==> src/rtl/memory_arbiter.sv <==
// Two-port request/response arbiter sharing one downstream memory channel, with an
// order FIFO for in-order response routing. Define ROUND_ROBIN_EN for round-robin contention.
module memory_arbiter #(
  parameter int ADDR_WIDTH      = 30,
  parameter int DATA_WIDTH      = 32,
  parameter int MAX_OUTSTANDING = 4
) (
  input  logic                  clk_i,
  input  logic                  reset_ni,
  input  logic [ADDR_WIDTH-1:0] m0_req_addr_i,
  input  logic                  m0_req_valid_i,
  output logic                  m0_req_ready_o,
  output logic [ADDR_WIDTH-1:0] m0_resp_addr_o,
  output logic [DATA_WIDTH-1:0] m0_resp_data_o,
  output logic                  m0_resp_valid_o,
  input  logic                  m0_resp_ready_i,
  input  logic [ADDR_WIDTH-1:0] m1_req_addr_i,
  input  logic                  m1_req_valid_i,
  output logic                  m1_req_ready_o,
  output logic [ADDR_WIDTH-1:0] m1_resp_addr_o,
  output logic [DATA_WIDTH-1:0] m1_resp_data_o,
  output logic                  m1_resp_valid_o,
  input  logic                  m1_resp_ready_i,
  output logic [ADDR_WIDTH-1:0] s_req_addr_o,
  output logic                  s_req_valid_o,
  input  logic                  s_req_ready_i,
  input  logic [ADDR_WIDTH-1:0] s_resp_addr_i,
  input  logic [DATA_WIDTH-1:0] s_resp_data_i,
  input  logic                  s_resp_valid_i,
  output logic                  s_resp_ready_o
);
  localparam int PTR_W = $clog2(MAX_OUTSTANDING);
  localparam int CNT_W = PTR_W + 1;

  logic             lock_vld;
  logic             lock_port;
  logic [PTR_W-1:0] wr_ptr;
  logic [PTR_W-1:0] rd_ptr;
  logic [CNT_W-1:0] count;
  logic             order_mem [MAX_OUTSTANDING];

  logic fifo_full;
  logic fifo_empty;
  logic both_req;
  logic fav_port;
  logic grant_port;
  logic grant_req;
  logic req_accept;
  logic head_port;
  logic resp_route;
  logic resp_accept;

  assign fifo_full  = (count == CNT_W'(MAX_OUTSTANDING));
  assign fifo_empty = (count == '0);
  assign both_req   = m0_req_valid_i && m1_req_valid_i;

`ifdef ROUND_ROBIN_EN
  logic rr_ptr;

  // Favoured port flips only when an accept resolved real contention.
  always_ff @(posedge clk_i or negedge reset_ni) begin
    if (!reset_ni) begin
      rr_ptr <= 1'b0;
    end else if (req_accept && both_req) begin
      rr_ptr <= ~grant_port;
    end
  end

  assign fav_port = rr_ptr;
`else
  assign fav_port = 1'b1;
`endif

  always_comb begin
    grant_port = 1'b0;
    if (lock_vld) begin
      grant_port = lock_port;
    end else if (both_req) begin
      grant_port = fav_port;
    end else begin
      grant_port = m1_req_valid_i;
    end
    grant_req = grant_port ? m1_req_valid_i : m0_req_valid_i;
  end

  // Request path: purely combinational mux of the granted port.
  assign s_req_valid_o  = reset_ni && grant_req && !fifo_full;
  assign s_req_addr_o   = !s_req_valid_o ? '0 :
                          (grant_port ? m1_req_addr_i : m0_req_addr_i);
  assign req_accept     = s_req_valid_o && s_req_ready_i;
  assign m0_req_ready_o = req_accept && !grant_port;
  assign m1_req_ready_o = req_accept && grant_port;

  // Response path: the oldest outstanding owner steers the downstream response.
  assign head_port       = order_mem[rd_ptr];
  assign resp_route      = reset_ni && !fifo_empty;
  assign s_resp_ready_o  = resp_route && (head_port ? m1_resp_ready_i : m0_resp_ready_i);
  assign m0_resp_valid_o = resp_route && s_resp_valid_i && !head_port;
  assign m1_resp_valid_o = resp_route && s_resp_valid_i && head_port;
  assign m0_resp_addr_o  = m0_resp_valid_o ? s_resp_addr_i : '0;
  assign m0_resp_data_o  = m0_resp_valid_o ? s_resp_data_i : '0;
  assign m1_resp_addr_o  = m1_resp_valid_o ? s_resp_addr_i : '0;
  assign m1_resp_data_o  = m1_resp_valid_o ? s_resp_data_i : '0;
  assign resp_accept     = s_resp_valid_i && s_resp_ready_o;

  always_ff @(posedge clk_i or negedge reset_ni) begin
    if (!reset_ni) begin
      lock_vld  <= 1'b0;
      lock_port <= 1'b0;
      wr_ptr    <= '0;
      rd_ptr    <= '0;
      count     <= '0;
    end else begin
      // A stalled forward holds the grant; a lock never coexists with a push.
      lock_vld <= s_req_valid_o && !s_req_ready_i;
      if (s_req_valid_o && !s_req_ready_i) begin
        lock_port <= grant_port;
      end
      if (req_accept) begin
        wr_ptr <= wr_ptr + PTR_W'(1);
      end
      if (resp_accept) begin
        rd_ptr <= rd_ptr + PTR_W'(1);
      end
      case ({req_accept, resp_accept})
        2'b10:   count <= count + CNT_W'(1);
        2'b01:   count <= count - CNT_W'(1);
        default: count <= count;
      endcase
    end
  end

  always_ff @(posedge clk_i) begin
    if (req_accept) begin
      order_mem[wr_ptr] <= grant_port;
    end
  end
endmodule

==> config.mk <==
export PLATFORM = asap7
export DESIGN_NAME = memory_arbiter
export DESIGN_NICKNAME = d
export VERILOG_FILES = /design/src/rtl/memory_arbiter.sv
export SDC_FILE = /design/constraint.sdc
export NUM_CORES = 1
export LEC_CHECK = 0
export ABC_AREA = 0
export BUFFER_PORTS_ARGS = -buffer_cell BUFx2_ASAP7_75t_R
export CAP_MARGIN = 20
export CORE_ASPECT_RATIO = 1.1
export CORE_UTILIZATION = 34
export CORNER = TC
export CTS_BUF_LIST = BUFx8_ASAP7_75t_R
export CTS_CLUSTER_SIZE = 8
export DETAILED_ROUTE_END_ITERATION = 8
export MAX_ROUTING_LAYER = M5
export PLACE_DENSITY_LB_ADDON = 0.1
export SLEW_MARGIN = 20
export SYNTH_ARGS = -nofsm -noshare
export SYNTH_HDL_FRONTEND = slang
export SYNTH_SLANG_ARGS = --single-unit
export TNS_END_PERCENT = 1
==> constraint.sdc <==
# times in ps, capacitances in fF
create_clock -name clk_i -period 275 [get_ports clk_i]
set_input_delay 13.75 -clock clk_i [delete_from_list [all_inputs] [get_ports clk_i]]
set_output_delay 13.75 -clock clk_i [all_outputs]
set_load 1 [all_outputs]
==> results_dict.tcl, run 1 <==
set metrics [dict create \
    skew_ps 1.30 \
    die_h_um 12.2 \
    dr.pass1.iters 3 \
    busiest_layer "M2" \
    p_leak_nw 62.1 \
    root_buffer "BUFx8" \
    hold_path_class "primary input to flip-flop" \
    slew_violations 0 \
    clk_transition_reported_paths_ps 13 \
    grt_pass1_vias 3790 \
    finalHoldViolations 0 \
    gp_congestion 0.620 \
    synth_area_um2 32.4 \
    drv_cap 0 \
    worstMarginPinSlew_ps 85.1 \
    fin_ws_ps -33.4 \
    critPathKind "flip-flop to primary output" \
    ant_nets 0 \
    cts_max_level 1 \
    synth-seq-cells 13 \
    via_count 4027 \
    startpoint_type "flip-flop" \
    cts_sinks 13 \
    finalCriticalPeriod_ps 308 \
    outcome "finished with violations" \
    vias_per_cell 5.81 \
    wl_m2_um 402 \
    worstSetupEndpointType "primary output" \
    yosysWarnings 1 \
    fmax_mhz 3240 \
    rows 37 \
    cts_buffer_depth 2 \
    period_share 1.12 \
    grt_max_degree 64 \
    required_ps 261 \
    crit_arrival_ps 295 \
    wl_m3_um 536 \
    synth.avg_cell_area_um2 0.100 \
    wire_per_inst_um 1.87 \
    min_path_cells 3 \
    grt_first_pass_wirelength_um 1920 \
    m3_usage 0.197 \
    core_um2 92.2 \
    r2r_cells 7 \
    crit_fanout 21 \
    p_seq_frac 0.150 \
    num-nets-final 750 \
    cts_tree "done" \
    grt.m4_usage 0.0500 \
    grt_util_all_layers 0.139 \
    internal-power_mw 0.496 \
    setup_viol 158 \
    powerDensity_nw_per_um2 14600 \
    diodes 0 \
    grt_overflow_total 0 \
    synth_cell_type_count 31 \
    clockPowerShare 0.068 \
    failed_checks "setup timing" \
    clock_latency_ps 43 \
    routed-wl-m4_um 212 \
    grt_setup_unrepaired "yes" \
    wl_um 1300 \
    pin_count 290 \
    grtUsagem2 0.220 \
    synthCells 323 \
    slew_headroom 0.734 \
    ir_drop_uv 6580 \
    drive_gt1_frac 0.750 \
    die_area_um2 138 \
    drt_iter0_drc 96 \
    die_w_um 11.3 \
    areaGrowthSynthToFinish_pct 78.4 \
    comb_power_share 0.782 \
    final_util 0.626 \
    ys_seq_area_frac 0.141 \
    p_sw_frac 0.412 \
    dpl.hpwl_um 1140 \
    switching_power_mw 0.348 \
    numCtsBuffers 3 \
    power_mw 0.844 \
    drcViolationCount 0 \
    port_buffers 289 \
    start_util 0.351 \
]
## synthesized netlist by cell type
master	n	area [um2]
INVx1	10	0.437
AND2x2	126	11.0
AO21x1	35	3.06
DFFASRHQNx1	9	3.41
AO21x2	1	0.102
AND4x1	2	0.204
AOI221x1	1	0.204
XNOR2x2	5	0.802
XNOR2x1	2	0.350
OAI21x1	2	0.233
OA21x2	3	0.306
OA221x2	1	0.233
BUFx6f	2	0.292
BUFx3	1	0.0875
OR3x1	1	0.0875
AOI21x1	1	0.117
NOR3x1	1	0.160
OA211x2	4	0.467
BUFx2	26	1.90
NAND2x2	1	0.146
OR2x2	1	0.0875
NOR2x1	10	0.875
NOR2x2	1	0.146
XOR2x2	1	0.160
TIEHIx1	1	0.0437
AO22x1	1	0.131
INVx4	1	0.0875
NAND2x1	5	0.437
AND3x1	63	5.51
AO32x1	1	0.117
DFFHQNx1	4	1.17
## logic make-up (layout without fill, tap and decap cells)
group | after synthesis | count (layout) | share of synthesized area
AO/OA/AOI/OAI | 50 | 50 | 0.154
AND/OR/NAND/NOR | 211 | 211 | 0.577
XOR/XNOR | 8 | 8 | 0.0405
buffers and inverters | 40 | 328 | 0.0864
flip-flops | 13 | 13 | 0.141
other | 1 | 9 | 0.00135
## final cells by class
| type | count | area [um2] |
|---|---|---|
| fill | 528 | 34.5 |
| multi-input combinational | 269 | 25.2 |
| timing repair buffer | 313 | 24.3 |
| sequential | 13 | 4.58 |
| tap | 74 | 2.16 |
| inverter | 11 | 0.539 |
| clock buffer | 3 | 0.525 |
| tie | 9 | 0.394 |
| clock inverter | 1 | 0.0437 |
## state kept, by name (all words and copies together), names as in the netlist
name,cells
count,3
lock_port,1
lock_vld,1
order_mem,4
rd_ptr,2
wr_ptr,2
## per-stage QoR
step	std cells	hold WS [ps]	setup slack, ps	cell area [um2]	TNS (ps)
after detailed placement	686	18.7	-1.23	55.9	-1.23
after global placement	686	18.3	2.09	55.9	0
after global routing	693	6.48	-42.3	57.8	-5166
after floorplan	331	-7.41	2.42	32.7	0
final	693	5.68	-33.4	57.8	-3852
after CTS	693	5.47	-32.3	57.2	-3528
## power by group through the flow
| stage | registers, mW | clock network, mW | logic [mW] |
|---|---|---|---|
| after floorplan | 0.129 | 0 | 0.418 |
| after global placement | 0.128 | 0 | 0.625 |
| after detailed placement | 0.128 | 0 | 0.627 |
| after CTS | 0.127 | 0.0587 | 0.647 |
| after global routing | 0.129 | 0.0605 | 0.691 |
| final | 0.127 | 0.0573 | 0.660 |
## cells in the final DEF, fill, tap and decap left out, types with 5 or more instances in the layout
cell and count:
BUFx2 283, NAND2x1 5, TIEHIx1 9, DFFASRHQNx1 9, AND2x2 123, XNOR2x2 5, BUFx3 20, NOR2x1 9
INVx1 10, AND3x1 63, BUFx6f 5, AO21x1 35
## worst paths after layout
check / from / end / slack (ps)
max: rd_ptr[1]$_DFFE_PN0P_ / m1_resp_data_o[9] / -33
min: s_req_ready_i / lock_vld$_DFF_PN0_ / 6
max reg2reg: rd_ptr[1]$_DFFE_PN0P_ / count[2]$_DFFE_PN0P_ / -2
min reg2reg: count[2]$_DFFE_PN0P_ / count[2]$_DFFE_PN0P_ / 67
max in group asynchronous: reset_ni / rd_ptr[0]$_DFFE_PN0P_ / 252
min in group asynchronous: reset_ni / lock_vld$_DFF_PN0_ / 9
## layer usage
layer,part of all wire,vias up
M7,0,-
M6,0,0
M5,0.11,0
M4,0.16,156
M3,0.41,373
M2,0.31,1862
M1,-,1636
## critical path: stages (launching register included)
cell and delay (ps):
DFFASRHQNx1 74, NAND2x1 12, OA211x2 45, NOR2x2 22
NOR2x2 22, BUFx6f 29, AND2x2 24, BUFx2 19
## timing repair
action | 4_1_cts | 5_1_grt
hold buffers | 2 | 0
hold endpoints to repair | 9 | 0
setup endpoints to repair | 157 | 164
gates resized for setup | 11 | 15
cloned | 0 | 0
pin swaps | 4 | 8
setup buffers | 1 | 0
Power figures use the tool's default switching activity.
==> run 2, diff against run 1 <==
--- a/config.mk
+++ b/config.mk
@@ -8,7 +8,6 @@
 export ABC_AREA = 0
 export BUFFER_PORTS_ARGS = -buffer_cell BUFx2_ASAP7_75t_R
 export CAP_MARGIN = 20
-export CORE_ASPECT_RATIO = 1.1
 export CORE_UTILIZATION = 34
 export CORNER = TC
 export CTS_BUF_LIST = BUFx8_ASAP7_75t_R
==> run 2 against run 1 <==
- the flow still finishes with violations (setup timing)
- count of clock-buffer cells in the layout stayed put
- worst setup slack gained 0.051 ps
- fmax barely moved
- cell count fell by 1.4%
- clock skew down 0.16 ps
- via count rose by 1.5%
- clock power is 2% higher
- sequential power is essentially flat
- combinational power decreased by 5.5%
- die area hardly changed
- hold slack got worse by 0.34 ps
- non-clock buffer count decreased by 6
- critical path type unchanged
- critical endpoint is now m1_resp_data_o[30]
==> results_dict.tcl, run 2 (synthesis results as in run 1) <==
set metrics [dict create \
    outcome "finished with violations" \
    failed_checks "setup timing" \
    cts_tree "done" \
    place_inst 676 \
    p_leak_nw 60.6 \
    required_ps 261 \
    cts_buffer_depth 2 \
    min_path_cells 3 \
    worstMarginPinSlew_ps 85.2 \
    start_util 0.353 \
    power_mw 0.811 \
    wire_per_inst_um 1.93 \
    die_area_um2 138 \
    final_common_cell "BUFx2" \
    numCtsBuffers 3 \
    p_seq_frac 0.159 \
    regMostFlops "order_mem" \
    wl_um 1320 \
    grt_pass1_vias 3867 \
    startpoint_type "flip-flop" \
    cts_sinks 13 \
    via_count 4086 \
    drt_iter0_drc 112 \
    pin_count 290 \
    root_buffer "BUFx8" \
    fin_ws_ps -33.3 \
    fmax_mhz 3240 \
    cts_max_level 1 \
    rr_startpoint "rd_ptr[1]$_DFFE_PN0P_" \
    crit_arrival_ps 295 \
    vias_per_cell 5.98 \
    hold_path_class "primary input to flip-flop" \
    slew_headroom 0.734 \
    slew_violations 0 \
    grt_max_degree 64 \
    diodes 0 \
    port_buffers 289 \
    switching_power_mw 0.346 \
    areaGrowthSynthToFinish_pct 75.4 \
    num-fill-cells 535 \
    dr.max_layer_used "M5" \
    mostFrequentLayoutCells "287 x BUFx2, 122 x AND2x2, 63 x AND3x1" \
    clockPowerShare 0.072 \
    dpl.hpwl_um 1130 \
    min_to "lock_vld$_DFF_PN0_" \
    internal-power_mw 0.466 \
    gp_congestion 0.604 \
    critPathKind "flip-flop to primary output" \
    wl_m2_um 420 \
    fin_cells 683 \
    routed-wl-m4_um 195 \
    powerDensity_nw_per_um2 14300 \
    grt_first_pass_wirelength_um 1930 \
    drcViolationCount 0 \
    p_sw_frac 0.426 \
    die_w_um 11.8 \
    grt_setup_unrepaired "yes" \
    clk_transition_reported_paths_ps 12 \
    setup_viol 164 \
    clock_latency_ps 43 \
    r2r-end "rd_ptr[1]$_DFFE_PN0P_" \
    finalCriticalPeriod_ps 308 \
    top_regs "order_mem: 4 flops, count: 3 flops" \
    num-nets-final 744 \
    ant_nets 0 \
    finalHoldViolations 0 \
    holdWs_ps 5.34 \
    worstSetupEndpointType "primary output" \
    wl_m3_um 547 \
    die_h_um 11.8 \
    skew_ps 1.15 \
    hp-start "s_req_ready_i" \
    drive_gt1_frac 0.749 \
    period_share 1.12 \
    core_um2 91.9 \
    reg2reg_slack_ps -16 \
    grt_util_all_layers 0.139 \
    dr.pass1.iters 2 \
    grt_overflow_total 0 \
    largest_reg_flops 4 \
    comb_power_share 0.769 \
    ir_drop_uv 6430 \
    rows 35 \
    crit_fanout 27 \
    drv_cap 0 \
    r2r_cells 8 \
]
-- run 2: cell types whose count changed in the layout (fill, tap and decap cells not counted), sizes merged --
cell and delta:
BUF -6
-- run 2: worst max-delay path: stages (launching register included) --
cell and delay (ps):
DFFASRHQNx1 75, NAND2x1 13, OA211x2 45, NOR2x2 20, NOR2x2 20, BUFx6f 30
AND2x2 26, BUFx2 19
-- run 2: final cells by class --
cell class,count,area [um2],share of cell area
multi-input combinational,269,25.3,0.445
sequential,13,4.58,0.0806
clock buffer,3,0.525,0.00924
timing repair buffer,307,23.4,0.412
clock inverter,1,0.0583,0.00103
tap,70,2.04,0.0359
inverter,11,0.539,0.00950
tie,9,0.394,0.00693
-- run 2: through the flow --
step / setup TNS (ps) / utilization / worst slack [ps] / instance area, um2
3_5_place_dp: 0 / 0.603 / 1.56 / 55.3
2_1_floorplan: 0 / - / 2.42 / 32.7
4_1_cts: -4159 / 0.613 / -31.9 / 56.3
5_1_grt: -5631 / 0.618 / -44.0 / 56.8
6_report: -4409 / 0.618 / -33.3 / 56.8
3_3_place_gp: 0 / 0.603 / 6.44 / 55.3
-- run 2: timing repair --
item                                    in CTS  in global routing
pin swaps                                    6                  6
hold buffers                                 2                  0
hold endpoints to repair                     9                  0
endpoints found under the setup margin     159                165
setup buffers                                1                  0
cloned                                       0                  0
resized for setup                            4                 11
-- run 2: power groups by stage --
stage / registers, mW / logic, mW / clock network, mW
finish: 0.129 / 0.624 / 0.0583
global route: 0.132 / 0.652 / 0.0609
CTS: 0.129 / 0.618 / 0.0587
detailed placement: 0.131 / 0.608 / 0
global placement: 0.130 / 0.605 / 0
floorplan: 0.129 / 0.418 / 0
-- run 2: worst max-delay path by stage --
stage,start,to,slack (ps)
after global routing,rd_ptr[1]$_DFFE_PN0P_,m1_resp_addr_o[28],-44
after detailed placement,rd_ptr[1]$_DFFE_PN0P_,count[2]$_DFFE_PN0P_,2
final,rd_ptr[1]$_DFFE_PN0P_,m1_resp_data_o[30],-33
after global placement,rd_ptr[1]$_DFFE_PN0P_,count[2]$_DFFE_PN0P_,6
after floorplan,rd_ptr[1]$_DFFE_PN0P_,count[2]$_DFFE_PN0P_,2
after CTS,rd_ptr[1]$_DFFE_PN0P_,m1_resp_addr_o[3],-32
-- run 2: per-layer routing --
layer	up-vias	global-route usage
M1	1625	-
M2	1928	0.219
M3	375	0.197
M4	158	0.0488
M5	0	0.0635
M6	0	-
M7	-	-
==> run 3, diff against run 2 <==
--- a/config.mk
+++ b/config.mk
@@ -14,7 +14,7 @@
 export CTS_CLUSTER_SIZE = 8
 export DETAILED_ROUTE_END_ITERATION = 8
 export MAX_ROUTING_LAYER = M5
-export PLACE_DENSITY_LB_ADDON = 0.1
+export PLACE_DENSITY = 0.81
 export SLEW_MARGIN = 20
 export SYNTH_ARGS = -nofsm -noshare
 export SYNTH_HDL_FRONTEND = slang
==> run 3 against run 2 <==
- global-route usage down 0.71 points
- the run still ends with setup timing unresolved
- routed wire length down 6.2%
- via count down 2.3%
- largest cell class unchanged
- critical path depth down 1
- worst setup slack worse by 9.1 ps
- critical endpoint is now m0_resp_valid_o
==> results_dict.tcl, run 3 (synthesis results as in run 1) <==
set metrics [dict create \
    skew_ps 1.43 \
    dpl.hpwl_um 1080 \
    crit_end "m0_resp_valid_o" \
    ir_drop_uv 6830 \
    setup.worst_path.start "rd_ptr[1]$_DFFE_PN0P_" \
    required_ps 261 \
    dr.pass1.iters 2 \
    cts_sinks 13 \
    routed-wl-m4_um 227 \
    wl_m3_um 486 \
    startpoint_type "flip-flop" \
    num-fill-cells 489 \
    core_um2 91.9 \
    wire_per_inst_um 1.80 \
    fmax_mhz 3150 \
    drt_iter0_drc 56 \
    top_regs "order_mem: 4 flops, count: 3 flops" \
    mostFrequentLayoutCells "287 x BUFx2, 126 x AND2x2, 63 x AND3x1" \
    numCtsBuffers 3 \
    worstMarginPinSlew_ps 72.0 \
    drive_gt1_frac 0.751 \
    gp_congestion 0.651 \
    slew_violations 0 \
    powerDensity_nw_per_um2 14700 \
    cts_max_level 1 \
    reg2reg_slack_ps -15 \
    crit_arrival_ps 304 \
    fin_ws_ps -42.5 \
    rows 35 \
    slew_headroom 0.775 \
    cts_tree "done" \
    min_path_cells 3 \
    port_buffers 289 \
    grt_setup_unrepaired "yes" \
    die_area_um2 138 \
    r2r_cells 7 \
    die_w_um 11.8 \
    period_share 1.15 \
    grt_pass1_vias 3918 \
    regMostFlops "order_mem" \
    r2r-end "count[2]$_DFFE_PN0P_" \
    crit_fanout 63 \
    largest_reg_flops 4 \
    num-nets-final 749 \
    clk_transition_reported_paths_ps 13 \
    clock_latency_ps 43 \
    ant_nets 0 \
    dpl_cell_area_um2 55.8 \
    critPathKind "flip-flop to primary output" \
    failed_checks "setup timing" \
    via_count 3993 \
    drcViolationCount 0 \
    root_buffer "BUFx8" \
    finalCriticalPeriod_ps 317 \
    die_h_um 11.8 \
    power_mw 0.839 \
    worstSetupEndpointType "primary output" \
    finalInstanceArea_um2 57.3 \
    grt_util_all_layers 0.132 \
    start_util 0.353 \
    rr_startpoint "rd_ptr[1]$_DFFE_PN0P_" \
    wl_m2_um 371 \
    areaGrowthSynthToFinish_pct 76.9 \
    hold_path_class "primary input to flip-flop" \
    diodes 0 \
    grt_max_degree 64 \
    outcome "finished with violations" \
    wl_um 1240 \
    grt_overflow_total 0 \
    final_common_cell "BUFx2" \
    vias_per_cell 5.80 \
    finalHoldViolations 0 \
    setup_viol 165 \
    p_leak_nw 61.2 \
    grt_first_pass_wirelength_um 1850 \
    pin_count 290 \
    drv_cap 0 \
    cts_buffer_depth 2 \
]
==> run 3: cell types whose count changed in the layout (fill, tap and decap cells not counted), sizes merged <==
cell,before,now
BUF,310,315
==> run 3: report_power, final <==
group	leakage (nW)	total (mW)	switching [mW]	internal, mW
combinational	58.0	0.655	0.298	0.357
sequential	2.52	0.127	0.0264	0.101
clock	0.767	0.0576	0.0198	0.0378
total	61.2	0.839	0.344	0.496
==> run 3: worst min-delay path by stage <==
stage,from,end
floorplan,reset_ni,count[0]$_DFFE_PN0P_
CTS,s_req_ready_i,lock_vld$_DFF_PN0_
detailed placement,reset_ni,wr_ptr[0]$_DFFE_PN0P_
global route,s_req_ready_i,lock_vld$_DFF_PN0_
global placement,reset_ni,wr_ptr[0]$_DFFE_PN0P_
finish,s_req_ready_i,lock_vld$_DFF_PN0_
==> run 3: routing by layer <==
layer / up-vias / global-route usage / share of wire
M6: 0 / - / 0
M1: 1634 / - / -
M5: 0 / 0.0614 / 0.12
M7: - / - / 0
M4: 137 / 0.0652 / 0.18
M2: 1858 / 0.196 / 0.30
M3: 364 / 0.182 / 0.39
==> run 3: worst max-delay path: stages, from the launching register on <==
cell         delay (ps)
DFFASRHQNx1          74
NAND2x1              21
OA211x2              36
NOR2x2               19
BUFx24               33
AND2x2               37
BUFx2                20
==> run 3: timing repair <==
action / CTS / global route
hold buffers: 2 / 0
endpoints found under the setup margin: 159 / 165
endpoints found under the hold margin: 9 / 0
setup buffers: 4 / 0
pin swaps: 7 / 6
resized for setup: 9 / 2
==> run 3: final cells by class <==
cell class	instances	area, um2	area share
Clock buffer	3	0.525	0.00916
Clock inverter	1	0.0583	0.00102
Inverter	11	0.539	0.00942
Multi-Input combinational cell	269	25.0	0.437
Sequential cell	13	4.58	0.0799
Tap cell	70	2.04	0.0356
Tie cell	9	0.394	0.00687
Timing Repair Buffer	312	24.1	0.421
==> run 3: stage by stage <==
step	util	std cells	setup TNS, ps	worst slack [ps]	hold slack [ps]
finish	0.623	688	-4619	-42.5	6.65
CTS	0.623	688	-3766	-28.3	6.03
global route	0.623	688	-5325	-40.2	7.02
detailed placement	0.607	678	-0.713	-0.450	17.6
global placement	0.607	678	0	4.82	17.6
floorplan	-	331	0	2.42	-7.41
